===== src/rtl/knn_vote_ctrl.sv =====
// knn_vote_ctrl: sequences the distance sorter, scans the K nearest sorted
// labels, runs a majority vote (ties go to the class with the nearest member)
// and reports the winning class with a one-cycle strobe.
module knn_vote_ctrl #(
    parameter int unsigned N       = 64,
    parameter int unsigned B       = 32,
    parameter int unsigned K       = 5,
    parameter int unsigned C       = 8,
    parameter int unsigned TIMEOUT = 256
) (
    input  logic                 clk,
    input  logic                 rst,
    input  logic                 start,
    output logic                 busy,
    output logic                 sort_done,
    input  logic                 valid_sort,
    output logic [$clog2(N)-1:0] rd_idx,
    input  logic [B-1:0]         type_in,
    output logic [B-1:0]         class_out,
    output logic                 class_valid,
    output logic                 err
);

    localparam int unsigned IW = $clog2(N);
    localparam int unsigned CW = $clog2(K + 1);
    localparam int unsigned LW = (C > 1) ? $clog2(C) : 1;
    localparam int unsigned TW = $clog2(TIMEOUT + 1);

    typedef enum logic [2:0] {
        S_IDLE, S_KICK, S_WAIT, S_SCAN, S_DECIDE, S_OUT
    } state_t;

    state_t state, state_nx;

    logic [CW-1:0] counts    [C];
    logic [IW-1:0] first_idx [C];
    logic [CW-1:0] votes;
    logic [TW-1:0] timer;
    logic          prev_vs;
    logic [LW-1:0] dec_idx;
    logic [CW-1:0] best_count;
    logic [IW-1:0] best_first;
    logic [LW-1:0] best_class;

    logic          busy_nx, sort_done_nx, class_valid_nx, err_nx;
    logic [B-1:0]  class_out_nx;

    logic          sort_edge, timer_done, scan_last, dec_last;
    logic          label_ok, take;
    logic [LW-1:0] label, win_class;
    logic [CW-1:0] cand_count;
    logic [IW-1:0] cand_first;

    // Decode helpers shared by the FSM and the datapath
    always_comb begin
        sort_edge  = valid_sort & ~prev_vs;
        timer_done = (timer == TW'(TIMEOUT - 1));
        scan_last  = (rd_idx == IW'(K - 1));
        dec_last   = (dec_idx == LW'(C - 1));
        label_ok   = (type_in < B'(C));
        label      = LW'(type_in);
        cand_count = counts[dec_idx];
        cand_first = first_idx[dec_idx];
        take       = (cand_count > best_count) ||
                     ((cand_count == best_count) && (cand_count != '0) &&
                      (cand_first < best_first));
        win_class  = take ? dec_idx : best_class;
    end

    // State register
    always_ff @(posedge clk or posedge rst) begin
        if (rst) state <= S_IDLE;
        else     state <= state_nx;
    end

    // Next-state logic
    always_comb begin
        state_nx = state;
        case (state)
            S_IDLE:   if (start) state_nx = S_KICK;
            S_KICK:   state_nx = S_WAIT;
            S_WAIT: begin
                if (sort_edge)       state_nx = S_SCAN;
                else if (timer_done) state_nx = S_OUT;
            end
            S_SCAN:   if (scan_last) state_nx = S_DECIDE;
            S_DECIDE: if (dec_last)  state_nx = S_OUT;
            S_OUT:    state_nx = S_IDLE;
            default:  state_nx = S_IDLE;
        endcase
    end

    // Output logic: next values of the registered outputs
    always_comb begin
        busy_nx        = (state_nx != S_IDLE);
        sort_done_nx   = (state_nx == S_KICK);
        class_valid_nx = (state_nx == S_OUT);
        err_nx         = 1'b0;
        class_out_nx   = class_out;
        if (state_nx == S_OUT) begin
            if ((state == S_WAIT) || (votes == '0)) begin
                class_out_nx = '1;
                err_nx       = 1'b1;
            end else begin
                class_out_nx = B'(win_class);
            end
        end
    end

    // Output registers, vote counters, timer and serial decision datapath
    always_ff @(posedge clk or posedge rst) begin
        if (rst) begin
            busy        <= 1'b0;
            sort_done   <= 1'b0;
            class_valid <= 1'b0;
            err         <= 1'b0;
            class_out   <= '0;
            rd_idx      <= '0;
            votes       <= '0;
            timer       <= '0;
            prev_vs     <= 1'b0;
            dec_idx     <= '0;
            best_count  <= '0;
            best_first  <= '1;
            best_class  <= '0;
            for (int c = 0; c < int'(C); c++) begin
                counts[c]    <= '0;
                first_idx[c] <= '0;
            end
        end else begin
            busy        <= busy_nx;
            sort_done   <= sort_done_nx;
            class_valid <= class_valid_nx;
            err         <= err_nx;
            class_out   <= class_out_nx;
            prev_vs     <= valid_sort;
            case (state)
                S_KICK: begin
                    for (int c = 0; c < int'(C); c++) begin
                        counts[c]    <= '0;
                        first_idx[c] <= '0;
                    end
                    votes      <= '0;
                    timer      <= '0;
                    rd_idx     <= '0;
                    dec_idx    <= '0;
                    best_count <= '0;
                    best_first <= '1;
                    best_class <= '0;
                end
                S_WAIT: timer <= timer + TW'(1);
                S_SCAN: begin
                    if (label_ok) begin
                        counts[label] <= counts[label] + CW'(1);
                        if (counts[label] == '0) first_idx[label] <= rd_idx;
                        votes <= votes + CW'(1);
                    end
                    rd_idx <= scan_last ? '0 : rd_idx + IW'(1);
                end
                S_DECIDE: begin
                    if (take) begin
                        best_count <= cand_count;
                        best_first <= cand_first;
                        best_class <= dec_idx;
                    end
                    dec_idx <= dec_last ? '0 : dec_idx + LW'(1);
                end
                default: ;
            endcase
        end
    end

endmodule

===== config.mk =====
export PLATFORM = ihp-sg13g2
export DESIGN_NAME = knn_vote_ctrl
export DESIGN_NICKNAME = d
export VERILOG_FILES = /design/src/rtl/knn_vote_ctrl.sv
export SDC_FILE = /design/constraint.sdc
export NUM_CORES = 1
export LEC_CHECK = 0
export BUFFER_PORTS_ARGS = -buffer_cell sg13g2_buf_2
export CAP_MARGIN = 20
export CORE_MARGIN = 20
export CORE_UTILIZATION = 29
export CTS_BUF_LIST = sg13g2_buf_8
export DETAILED_ROUTE_END_ITERATION = 8
export PLACE_DENSITY = 0.55
export RECOVER_POWER = 50
export REMOVE_ABC_BUFFERS = 1
export SLEW_MARGIN = 20
export SYNTH_ARGS = -nofsm -noshare
export SYNTH_HDL_FRONTEND = slang
export SYNTH_SLANG_ARGS = --single-unit
export TNS_END_PERCENT = 1

===== constraint.sdc =====
create_clock -name clk -period 2.8 [get_ports clk]
set_input_delay 0.14 -clock clk [delete_from_list [all_inputs] [get_ports clk]]
set_output_delay 0.14 -clock clk [all_outputs]
set_load 0.03 [all_outputs]

==> qor.csv, run 1 <==
metric;value;unit
grt_max_degree;17;
synth_top_area_cell;dfrbpq_1;
clock_latency;0.30;ns
placed_cells;802;
clock_sinks;117;
final_common_cell;nand2_1;
whs;0.0229;ns
final_util;33.5;%
fin_cells;863;
r2r_setup_slack;0.50;ns
synthCells;733;
cellPowerDensity;408;mW/mm^2
port_buffers;77;
die_h;244;um
r2r_cells;11;
ant_nets;0;
cts_buffers;49;
grt_pass1_vias;5512;
via_count;5322;
cp_max_fo;8;
fp-row-count;53;
grt_antenna_before_repair;0;
fill_cells;2671;
tap_cells;0;
diodes;0;
worst_path_largest_cell_delay;0.30;ns
setup-violations-final;0;
cts_max_level;5;
dp_hpwl;18.7;mm
yosysTopAreaCellShare;47.4;%
syn_area;0.0121;mm^2
hold_class;input port to flop;
synth_ff_type;dfrbpq_1;
drv_slew;0;
ctsHoldBuffers;1;
worst-path-buf-inv;3;
ys_seq_area_share;47.4;%
drv_fanout;1;
worst_ep_arrival_time;2.48;ns
period_needed;2.30;ns
cts_root_buf;buf_8;
grt_pass1_wl;37.5;mm
max-cap-violations;0;
die_x;244;um
regToRegEndpoint;best_first[3];
final_cell_area;0.0136;mm^2
fin_nets;890;
violations;max-fanout violations;
clock_skew;0.00620;ns
fin_tns_setup;0;ns
drt_pass1_iterations;4;
die_area;0.0596;mm^2
worstPathCellList;buf_4, buf_1, mux4_1, mux2_1, a22oi_1, nand4_1, nand4_1, a21oi_2, nor3_2, buf_1, mux2_1;
slowest_stage;nor3_2;
routabilityCongestion;0.470;
cp-start-kind;flop;
p_leak;1760;nW
vias_per_cell;6.17;
path_class;flop to flop;
placed_area;0.0125;mm^2
grtUsageTotal;5.44;%
io_pins;78;
final_cell_mix;147 x nand2_1, 117 x dfrbpq_1, 114 x o21ai_1;
ys_ff_latch;117;
cts-resized-gates;0;
rsz0062_at_grt;false;
relSlewSlack;85.2;%
max_freq;434;MHz
clk_path_buf_depth;3;
synth_cell_type_count;35;
fin_crit_sh;82.3;%
netlist_top_cells_area;dfrbpq_1 47%, nand2_1 8.8%, o21ai_1 8.6%, mux4_1 5.7%, mux2_1 5.4%;
drt-initial-drc-count;241;
cts_tree;done;
core-area;0.0408;mm^2
worst_slew_pin_slew;0.371;ns
cts_setup_buffers;0;
worst-path-stages;11;
hold_viol_final;0;
drc;0;
routed_wl;24.2;mm
crit_end;best_first[3];
initial_core_util;29.6;%
clkTransAtPathRegs;0.02;ns
cp_top_family;multiplexers;
crit_required;2.98;ns
gr-total-overflow;0;
r2r-start;dec_idx[1];
wire_per_inst;28.0;um
vdd_drop_max;0.00491;V
syn_area_per_cell;16.5;um^2
drive_gt1_share;13.2;%
outcome;finished with violations;
crit_path_end_kind;flop;
yosysWarningCount;1;
syn_to_final_growth;13.0;%
critPathLaunch;dec_idx[1];
## Yosys cell counts, types with 4 or more instances
cell,number
buf_1,53
buf_8,11
nand2_1,147
dfrbpq_1,117
nand4_1,9
or2_1,4
and2_1,12
nor4_1,7
buf_2,12
a21o_1,9
nor2b_1,8
o21ai_1,114
xnor2_1,5
nand2b_1,12
mux2_1,36
buf_4,4
nor3_2,4
nand3b_1,11
nor2_1,29
inv_1,43
a21oi_1,12
a22oi_1,20
mux4_1,18
nor3_1,12
nand3_1,11
## per-stage QoR
stage	power, mW	setup slack [ns]
6_report	5.57	0.497
3_5_place_dp	3.73	0.498
2_1_floorplan	3.33	-0.372
4_1_cts	5.62	0.488
5_1_grt	5.81	0.350
3_3_place_gp	3.73	0.564
## worst min-delay path by stage
stage	end	start	depth (start not counted)	slack, ns
floorplan	prev_vs	valid_sort	0	0.17
global placement	prev_vs	valid_sort	1	0.24
detailed placement	prev_vs	valid_sort	1	0.24
CTS	sort_done	start	3	0.007
global route	sort_done	start	3	0.008
finish	sort_done	start	3	0.02
## cells by family after synthesis
group	Yosys count	share of synthesized area (%)
buffers and inverters	124	9.03
muxes	54	11.1
xor gates and xnor gates	7	0.841
and+or+nand+nor	273	19.0
DFF	117	47.4
AOI/OAI and AO/OA	158	12.6
## where the power goes
part | internal, mW | switching [mW] | total (mW)
clock | 1.29 | 0.595 | 1.88
sequential | 2.42 | 0.0869 | 2.51
combinational | 0.393 | 0.787 | 1.18
## layer usage
layer   track usage (%)  up-vias  wire, um
Metal1                -     2829         -
Metal2             12.3     2435     12200
Metal3             9.65       58     11700
Metal4           0.0518        0       344
Metal5                0        -         0
## final cells by class
class / instances / area [um^2] / share of cell area, %
inverters: 43 / 234 / 1.71
multi-input cells: 492 / 5260 / 38.5
flip-flops and latches: 117 / 5730 / 42.0
repair buffers: 151 / 1210 / 8.87
clock buffers: 49 / 1160 / 8.47
clock inverters: 11 / 59.9 / 0.439
## state kept, by name, summed over array words and instances (netlist names), 3 cells and up
signal	count
votes	3
state	3
best_first	6
best_count	3
rd_idx	6
first_idx	48
best_class	3
dec_idx	3
class_out	4
counts	24
timer	9
## worst register-to-register path: cells and delay by family (launching register included)
kind,cells,stage delay [ns]
multiplexers,3,0.57
AND/OR/NAND/NOR,3,0.54
buffers and inverters,3,0.53
flip-flops,1,0.28
AO/OA/AOI/OAI,2,0.26
(Power assumes the default switching activity.)
==> run 2: changes to the inputs <==
Settings changed: ABC_AREA from default to 1, PLACE_DENSITY 0.55 to 0.57.
Clock period 2.8 ns to 1.9 ns, I/O delays scaled along.
==> run 2 against run 1 <==
  * The flow still finishes with violations (max-fanout violations)
  * Clock power rose by 48%
  * Count of clock-buffer cells in the layout did not move
  * Area after synthesis decreased by 3.8%
  * Via count increased by 11%
  * Critical path depth grew 1
  * Final area is 0.80% higher
  * Critical endpoint is now first_idx[34]
==> qor.csv, run 2 <==
metric;value;unit;change
die_x;240;um;-1.6%
synth_comb_area_leader;simple AND/OR/NAND/NOR gates;;
cts_root_buf;buf_8;;
synth.most_common_cell;dfrbpq_1;;
cp-start-kind;flop;;
synthXorXnorAreaFrac;0.125;%;-0.72 points
violations;max-fanout violations;;
fin_nets;1018;;+14%
ant_nets;0;;unchanged
drt_pass1_iterations;5;;+1
synth_mux_area_share;0;%;-11 points
cp_max_fo;7;;-1
grt_max_degree;17;;unchanged
critPathLaunch;state[0];;
routabilityCongestion;0.563;;+20%
diodes;0;;unchanged
hold_class;input port to async pin;;
r2r_setup_slack;0.18;ns;-0.32 ns
gr-total-overflow;0;;unchanged
crit_path_end_kind;flop;;
final_common_cell;inv_1;;
drc;0;;unchanged
fill_cells;2583;;-3.3%
clock_skew;0.00581;ns;-0.000391 ns
slowest_stage;a21oi_1;;
wire_per_inst;26.3;um;-6.4%
dp_slack;0.107;ns;-0.391 ns
drive_gt1_share;16.9;%;+3.6 points
drt-initial-drc-count;254;;+5.4%
vias_per_cell;5.94;;-3.7%
core-area;0.0392;mm^2;-3.7%
ys_seq_area_share;49.3;%;+1.9 points
hold_viol_final;0;;unchanged
clkTransAtPathRegs;0.02;ns;about the same
yosysTopAreaCellShare;49.3;%;+1.9 points
r2r-start;state[0];;
synthCells;818;;+12%
tap_cells;0;;unchanged
syn_to_final_growth;18.4;%;
port_buffers;77;;unchanged
via_count;5884;;+11%
io_pins;78;;unchanged
worst_ep_arrival_time;1.89;ns;-0.59 ns
fin_crit_sh;90.5;%;+8.3 points
ys_ff_latch;117;;unchanged
grt_pass1_vias;6057;;+9.9%
period_needed;1.72;ns;-0.583 ns
layout_setup_ws;0.180;ns;-0.317 ns
worst_slew_pin_slew;0.355;ns;-0.0160 ns
max_freq;581;MHz;+34%
syn_area_per_cell;14.2;um^2;-14%
path_class;flop to flop;;
cts_buffers;49;;unchanged
synth_cell_type_count;33;;-5.7%
fp-row-count;52;;-1.9%
drv_fanout;1;;unchanged
critPathMostFrequentCell;nor2_2;;
top_regs;first_idx (48), counts (24), timer (9);;
yosysWarningCount;1;;unchanged
synth_ff_type;dfrbpq_1;;
clock_sinks;117;;unchanged
fin_cells;991;;+15%
dp_hpwl;20.1;mm;+7.0%
relSlewSlack;85.8;%;+0.64 points
final_cell_mix;119 x inv_1, 115 x dfrbpq_1, 107 x nand2_1, 107 x nand3_1, 107 x o21ai_1;;
cts_tree;done;;
synth_top_area_cell;dfrbpq_1;;
max-cap-violations;0;;unchanged
crit_end;first_idx[34];;
cellPowerDensity;593;mW/mm^2;+45%
die_area;0.0577;mm^2;-3.2%
worst_path_largest_cell_delay;0.22;ns;-0.08 ns
worstPathCellList;inv_2, nor2_2, inv_2, nor3_2, nand4_1, nor2_2, nor2_2, a21oi_1, and2_1, buf_2, nand3_1, o21ai_1;;
synth_compound_area_share;14.5;%;+1.9 points
r2r_cells;12;;+1
drv_slew;0;;unchanged
setup-violations-final;0;;unchanged
routed_wl;26.0;mm;+7.5%
cts_max_level;5;;unchanged
syn_area;0.0116;mm^2;-3.8%
grt_antenna_before_repair;0;;unchanged
grtUsageTotal;6.03;%;+0.59 points
clk_path_buf_depth;3;;unchanged
die_h;240;um;-1.6%
largest_reg_flops;48;;unchanged
grt_pass1_wl;39.9;mm;+6.4%
p_leak;1650;nW;-6.1%
vdd_drop_max;0.00539;V;+9.6%
clock_latency;0.31;ns;about the same
crit_required;2.07;ns;-0.91 ns
synthSimpleGateAreaFrac;24.8;%;+5.8 points
outcome;finished with violations;;
netlist_top_cells_area;dfrbpq_1 49%, nand3_1 8.4%, o21ai_1 8.4%, nand2_1 6.7%, inv_1 5.1%;;
initial_core_util;29.6;%;about the same
top_register;first_idx;;
placed_cells;929;;+16%
regToRegEndpoint;first_idx[34];;
fin_tns_setup;0;ns;unchanged
synth_common_cells;117 x dfrbpq_1, 108 x inv_1, 107 x nand2_1, 107 x nand3_1, 107 x o21ai_1;;
-- run 2: layout make-up --
class	count	area, um^2	share of cell area (%)
clock buffers	49	1160	8.40
repair buffers	175	1520	11.1
multi-input cells	518	4580	33.3
inverters	121	704	5.12
flip-flops and latches	117	5740	41.7
clock inverters	11	59.9	0.435
-- run 2: layer usage --
layer | track usage [%] | share of wire [%] | wire length [um] | vias to the layer above
Metal3 | 10.3 | 47 | 12200 | 111
Metal5 | 0 | 0 | 0 | -
Metal4 | 0.0903 | 2.7 | 697 | 0
Metal1 | - | - | - | 3100
Metal2 | 14.2 | 51 | 13100 | 2673
-- run 2: cell families after synthesis --
| logic type | count (synthesis) |
|---|---|
| flip-flops | 117 |
| buffers and inverters | 183 |
| AO/OA/AOI/OAI | 181 |
| AND/OR/NAND/NOR | 336 |
| XOR/XNOR | 1 |
-- run 2: critical path, delay by kind of cell (launching register included) --
kind / cells / cell delay (ns)
AOI/OAI and AO/OA: 2 / 0.28
buffers and inverters: 3 / 0.25
DFF: 1 / 0.20
and+or+nand+nor: 7 / 0.84
-- run 2: through the flow --
stage | hold WS [ns] | power (mW) | util [%] | area [um^2]
after floorplan | 0.127 | 4.66 | - | 11000
after global placement | 0.194 | 5.43 | 32.0 | 12600
after detailed placement | 0.195 | 5.43 | 32.0 | 12600
after CTS | 0.157 | 8.23 | 35.2 | 13800
after global routing | 0.130 | 8.51 | 35.1 | 13800
final | 0.146 | 8.16 | 35.1 | 13800
-- run 2: worst min path at each step --
stage                    start       to  slack [ns]  cells after the start
finish                     rst     busy        0.15                      2
detailed placement  valid_sort  prev_vs        0.20                      1
global placement    valid_sort  prev_vs        0.19                      1
global route               rst     busy        0.13                      2
floorplan           valid_sort  prev_vs        0.13                      0
CTS                        rst     busy        0.16                      2
-- run 2: where the power goes --
part	switching (mW)	internal, mW	total [mW]
clock network	0.883	1.90	2.78
logic	1.19	0.546	1.74
registers	0.0817	3.56	3.64
-- run 2: repair_timing --
action	in CTS	in global routing
endpoints found under the hold margin	2	0
hold buffers	2	0
setup endpoints to repair	0	9
setup buffers	0	0
resized for setup	0	6
==> run 3: changes to the inputs <==
Settings changed: ABC_AREA 1 to 0.
==> run 3 against run 2 <==
  * The flow still finishes with violations (max-fanout violations)
  * Fmax decreased by 4.7%
  * Sequential power up 2%
  * Non-clock buffer count is 5 lower
  * Total power is 1.6% higher
  * Global-route usage fell by 0.47 points
  * Worst hold slack worse by 0.050 ns
  * Final area increased by 0.71%
  * Die area grew 3.3%
  * Wire length down 5.3%
  * Critical path type unchanged
==> qor.csv, run 3 (same netlist as run 1, synthesis figures left out) <==
metric;value;unit;change
outcome;finished with violations;;
violations;max-fanout violations;;
routed_wl;24.6;mm;-5.3%
crit_required;2.08;ns;about the same
worst_ep_arrival_time;1.98;ns;+0.09 ns
fp-row-count;53;;+1.9%
grt_max_degree;17;;unchanged
crit_path_end_kind;flop;;
vdd_drop_max;0.00899;V;+67%
clock_latency;0.30;ns;about the same
cts_buffers;49;;unchanged
initial_core_util;29.6;%;about the same
max-cap-violations;0;;unchanged
syn_to_final_growth;14.7;%;
p_leak;1750;nW;+5.6%
fin_crit_sh;95.0;%;+4.5 points
die_x;244;um;+1.6%
worst_slew_pin_slew;0.319;ns;-0.0367 ns
tap_cells;0;;unchanged
placed_cells;820;;-12%
drt-initial-drc-count;184;;-28%
routabilityCongestion;0.467;;-17%
die_h;244;um;+1.6%
dp_hpwl;19.2;mm;-4.2%
top_regs;first_idx (48), counts (24), timer (9);;
ant_nets;0;;unchanged
gr-total-overflow;0;;unchanged
fin_cells;882;;-11%
diodes;0;;unchanged
max_freq;554;MHz;-4.7%
drt_pass1_iterations;4;;-1
grt_antenna_before_repair;0;;unchanged
clkTransAtPathRegs;0.02;ns;about the same
final_cell_mix;147 x nand2_1, 117 x dfrbpq_1, 114 x o21ai_1;;
wire_per_inst;27.9;um;+6.4%
setup-violations-final;0;;unchanged
clk_path_buf_depth;3;;unchanged
fin_tns_setup;0;ns;unchanged
worstPathCellList;buf_1, mux2_1, mux4_1, nand2_1, nand4_1, a21oi_2, buf_1, mux2_1, nand3_1;;
drc;0;;unchanged
port_buffers;77;;unchanged
drive_gt1_share;15.1;%;-1.8 points
cts_max_level;5;;unchanged
hold_viol_final;0;;unchanged
slowest_stage;buf_1;;
cellPowerDensity;599;mW/mm^2;+0.92%
cp_top_family;multiplexers;;
cts_tree;done;;
drv_fanout;1;;unchanged
largest_reg_flops;48;;unchanged
cts_root_buf;buf_8;;
io_pins;78;;unchanged
final_common_cell;nand2_1;;
cp_max_fo;8;;+1
grt_pass1_wl;37.9;mm;-5.0%
via_count;5386;;-8.5%
rsz0062_at_grt;false;;
clock_sinks;117;;unchanged
hold_class;input port to flop;;
whs;0.0953;ns;-0.0502 ns
die_area;0.0596;mm^2;+3.3%
cts_setup_buffers;0;;unchanged
worst-path-buf-inv;2;;-1
core-area;0.0408;mm^2;+3.9%
clock_skew;0.00622;ns;+0.000410 ns
grtUsageTotal;5.56;%;-0.47 points
worst_path_largest_cell_delay;0.24;ns;+0.02 ns
vias_per_cell;6.11;;+2.8%
cp-start-kind;flop;;
grt_pass1_vias;5581;;-7.9%
period_needed;1.81;ns;+0.0848 ns
final_util;34.0;%;-1.1 points
top_register;first_idx;;
fin_nets;909;;-11%
relSlewSlack;87.3;%;+1.5 points
path_class;flop to flop;;
drv_slew;0;;unchanged
## run 3: cell types whose count changed in the layout (fill, tap and decap cells not counted), moves of 12 or more
cell	previous run	this run
nand2_1	107	147
nor2_1	41	29
mux2_1	0	36
mux4_1	0	18
a21oi_1	58	12
inv_1	119	54
nand3_1	107	11
## run 3: final timing paths
path                                    start             to  slack, ns  cells after the start
max in group asynchronous                 rst            err       1.15                      4
worst max register to register     dec_idx[2]  best_class[1]       0.09                      9
worst min-delay path               type_in[1]     counts[19]        0.1                      3
min in group asynchronous                 rst  first_idx[33]       0.17                      2
worst max-delay path               dec_idx[2]  best_class[1]       0.09                      9
worst min register to register  first_idx[11]  first_idx[11]       0.28                      2
## run 3: routing by layer
metal / global-route usage, % / vias up / share of wire (%) / wire, um
Metal3: 9.66 / 73 / 47 / 11600
Metal4: 0.0148 / 2 / 1.1 / 277
Metal2: 12.8 / 2440 / 52 / 12800
Metal5: 0 / - / 0.028 / 7
Metal1: - / 2871 / - / -
## run 3: area by class of cell
class / count / area, um^2
flip-flops and latches: 117 / 5730
inverters: 43 / 234
fillers: 2671 / 26900
repair buffers: 170 / 1420
clock inverters: 11 / 59.9
clock buffers: 49 / 1160
multi-input cells: 492 / 5260
## run 3: power breakdown
| group | switching, mW | internal (mW) |
|---|---|---|
| Sequential | 0.125 | 3.57 |
| Clock | 0.876 | 1.90 |
| Combinational | 1.19 | 0.631 |
## run 3: through the flow
step | total power [mW] | worst slack [ns] | cell area [um^2]
3_5_place_dp | 5.57 | 0.0430 | 12600
6_report | 8.30 | 0.0948 | 13900
4_1_cts | 8.36 | 0.0464 | 13900
3_3_place_gp | 5.56 | 0.0934 | 12600
5_1_grt | 8.65 | 0.00145 | 13900
2_1_floorplan | 4.80 | -1.27 | 11200
## run 3: worst reg2reg max path: stages, from the launching register on
cell and delay [ns]:
dfrbpq_1 0.23, buf_1 0.24, mux2_1 0.24, mux4_1 0.22
nand2_1 0.07, nand4_1 0.13, a21oi_2 0.11, buf_1 0.20
mux2_1 0.21, nand3_1 0.04
## run 3: repair_timing
action	in CTS	in global routing
setup endpoints to repair	0	7
hold endpoints to repair	2	0
hold buffers	2	0
resized for setup	0	3
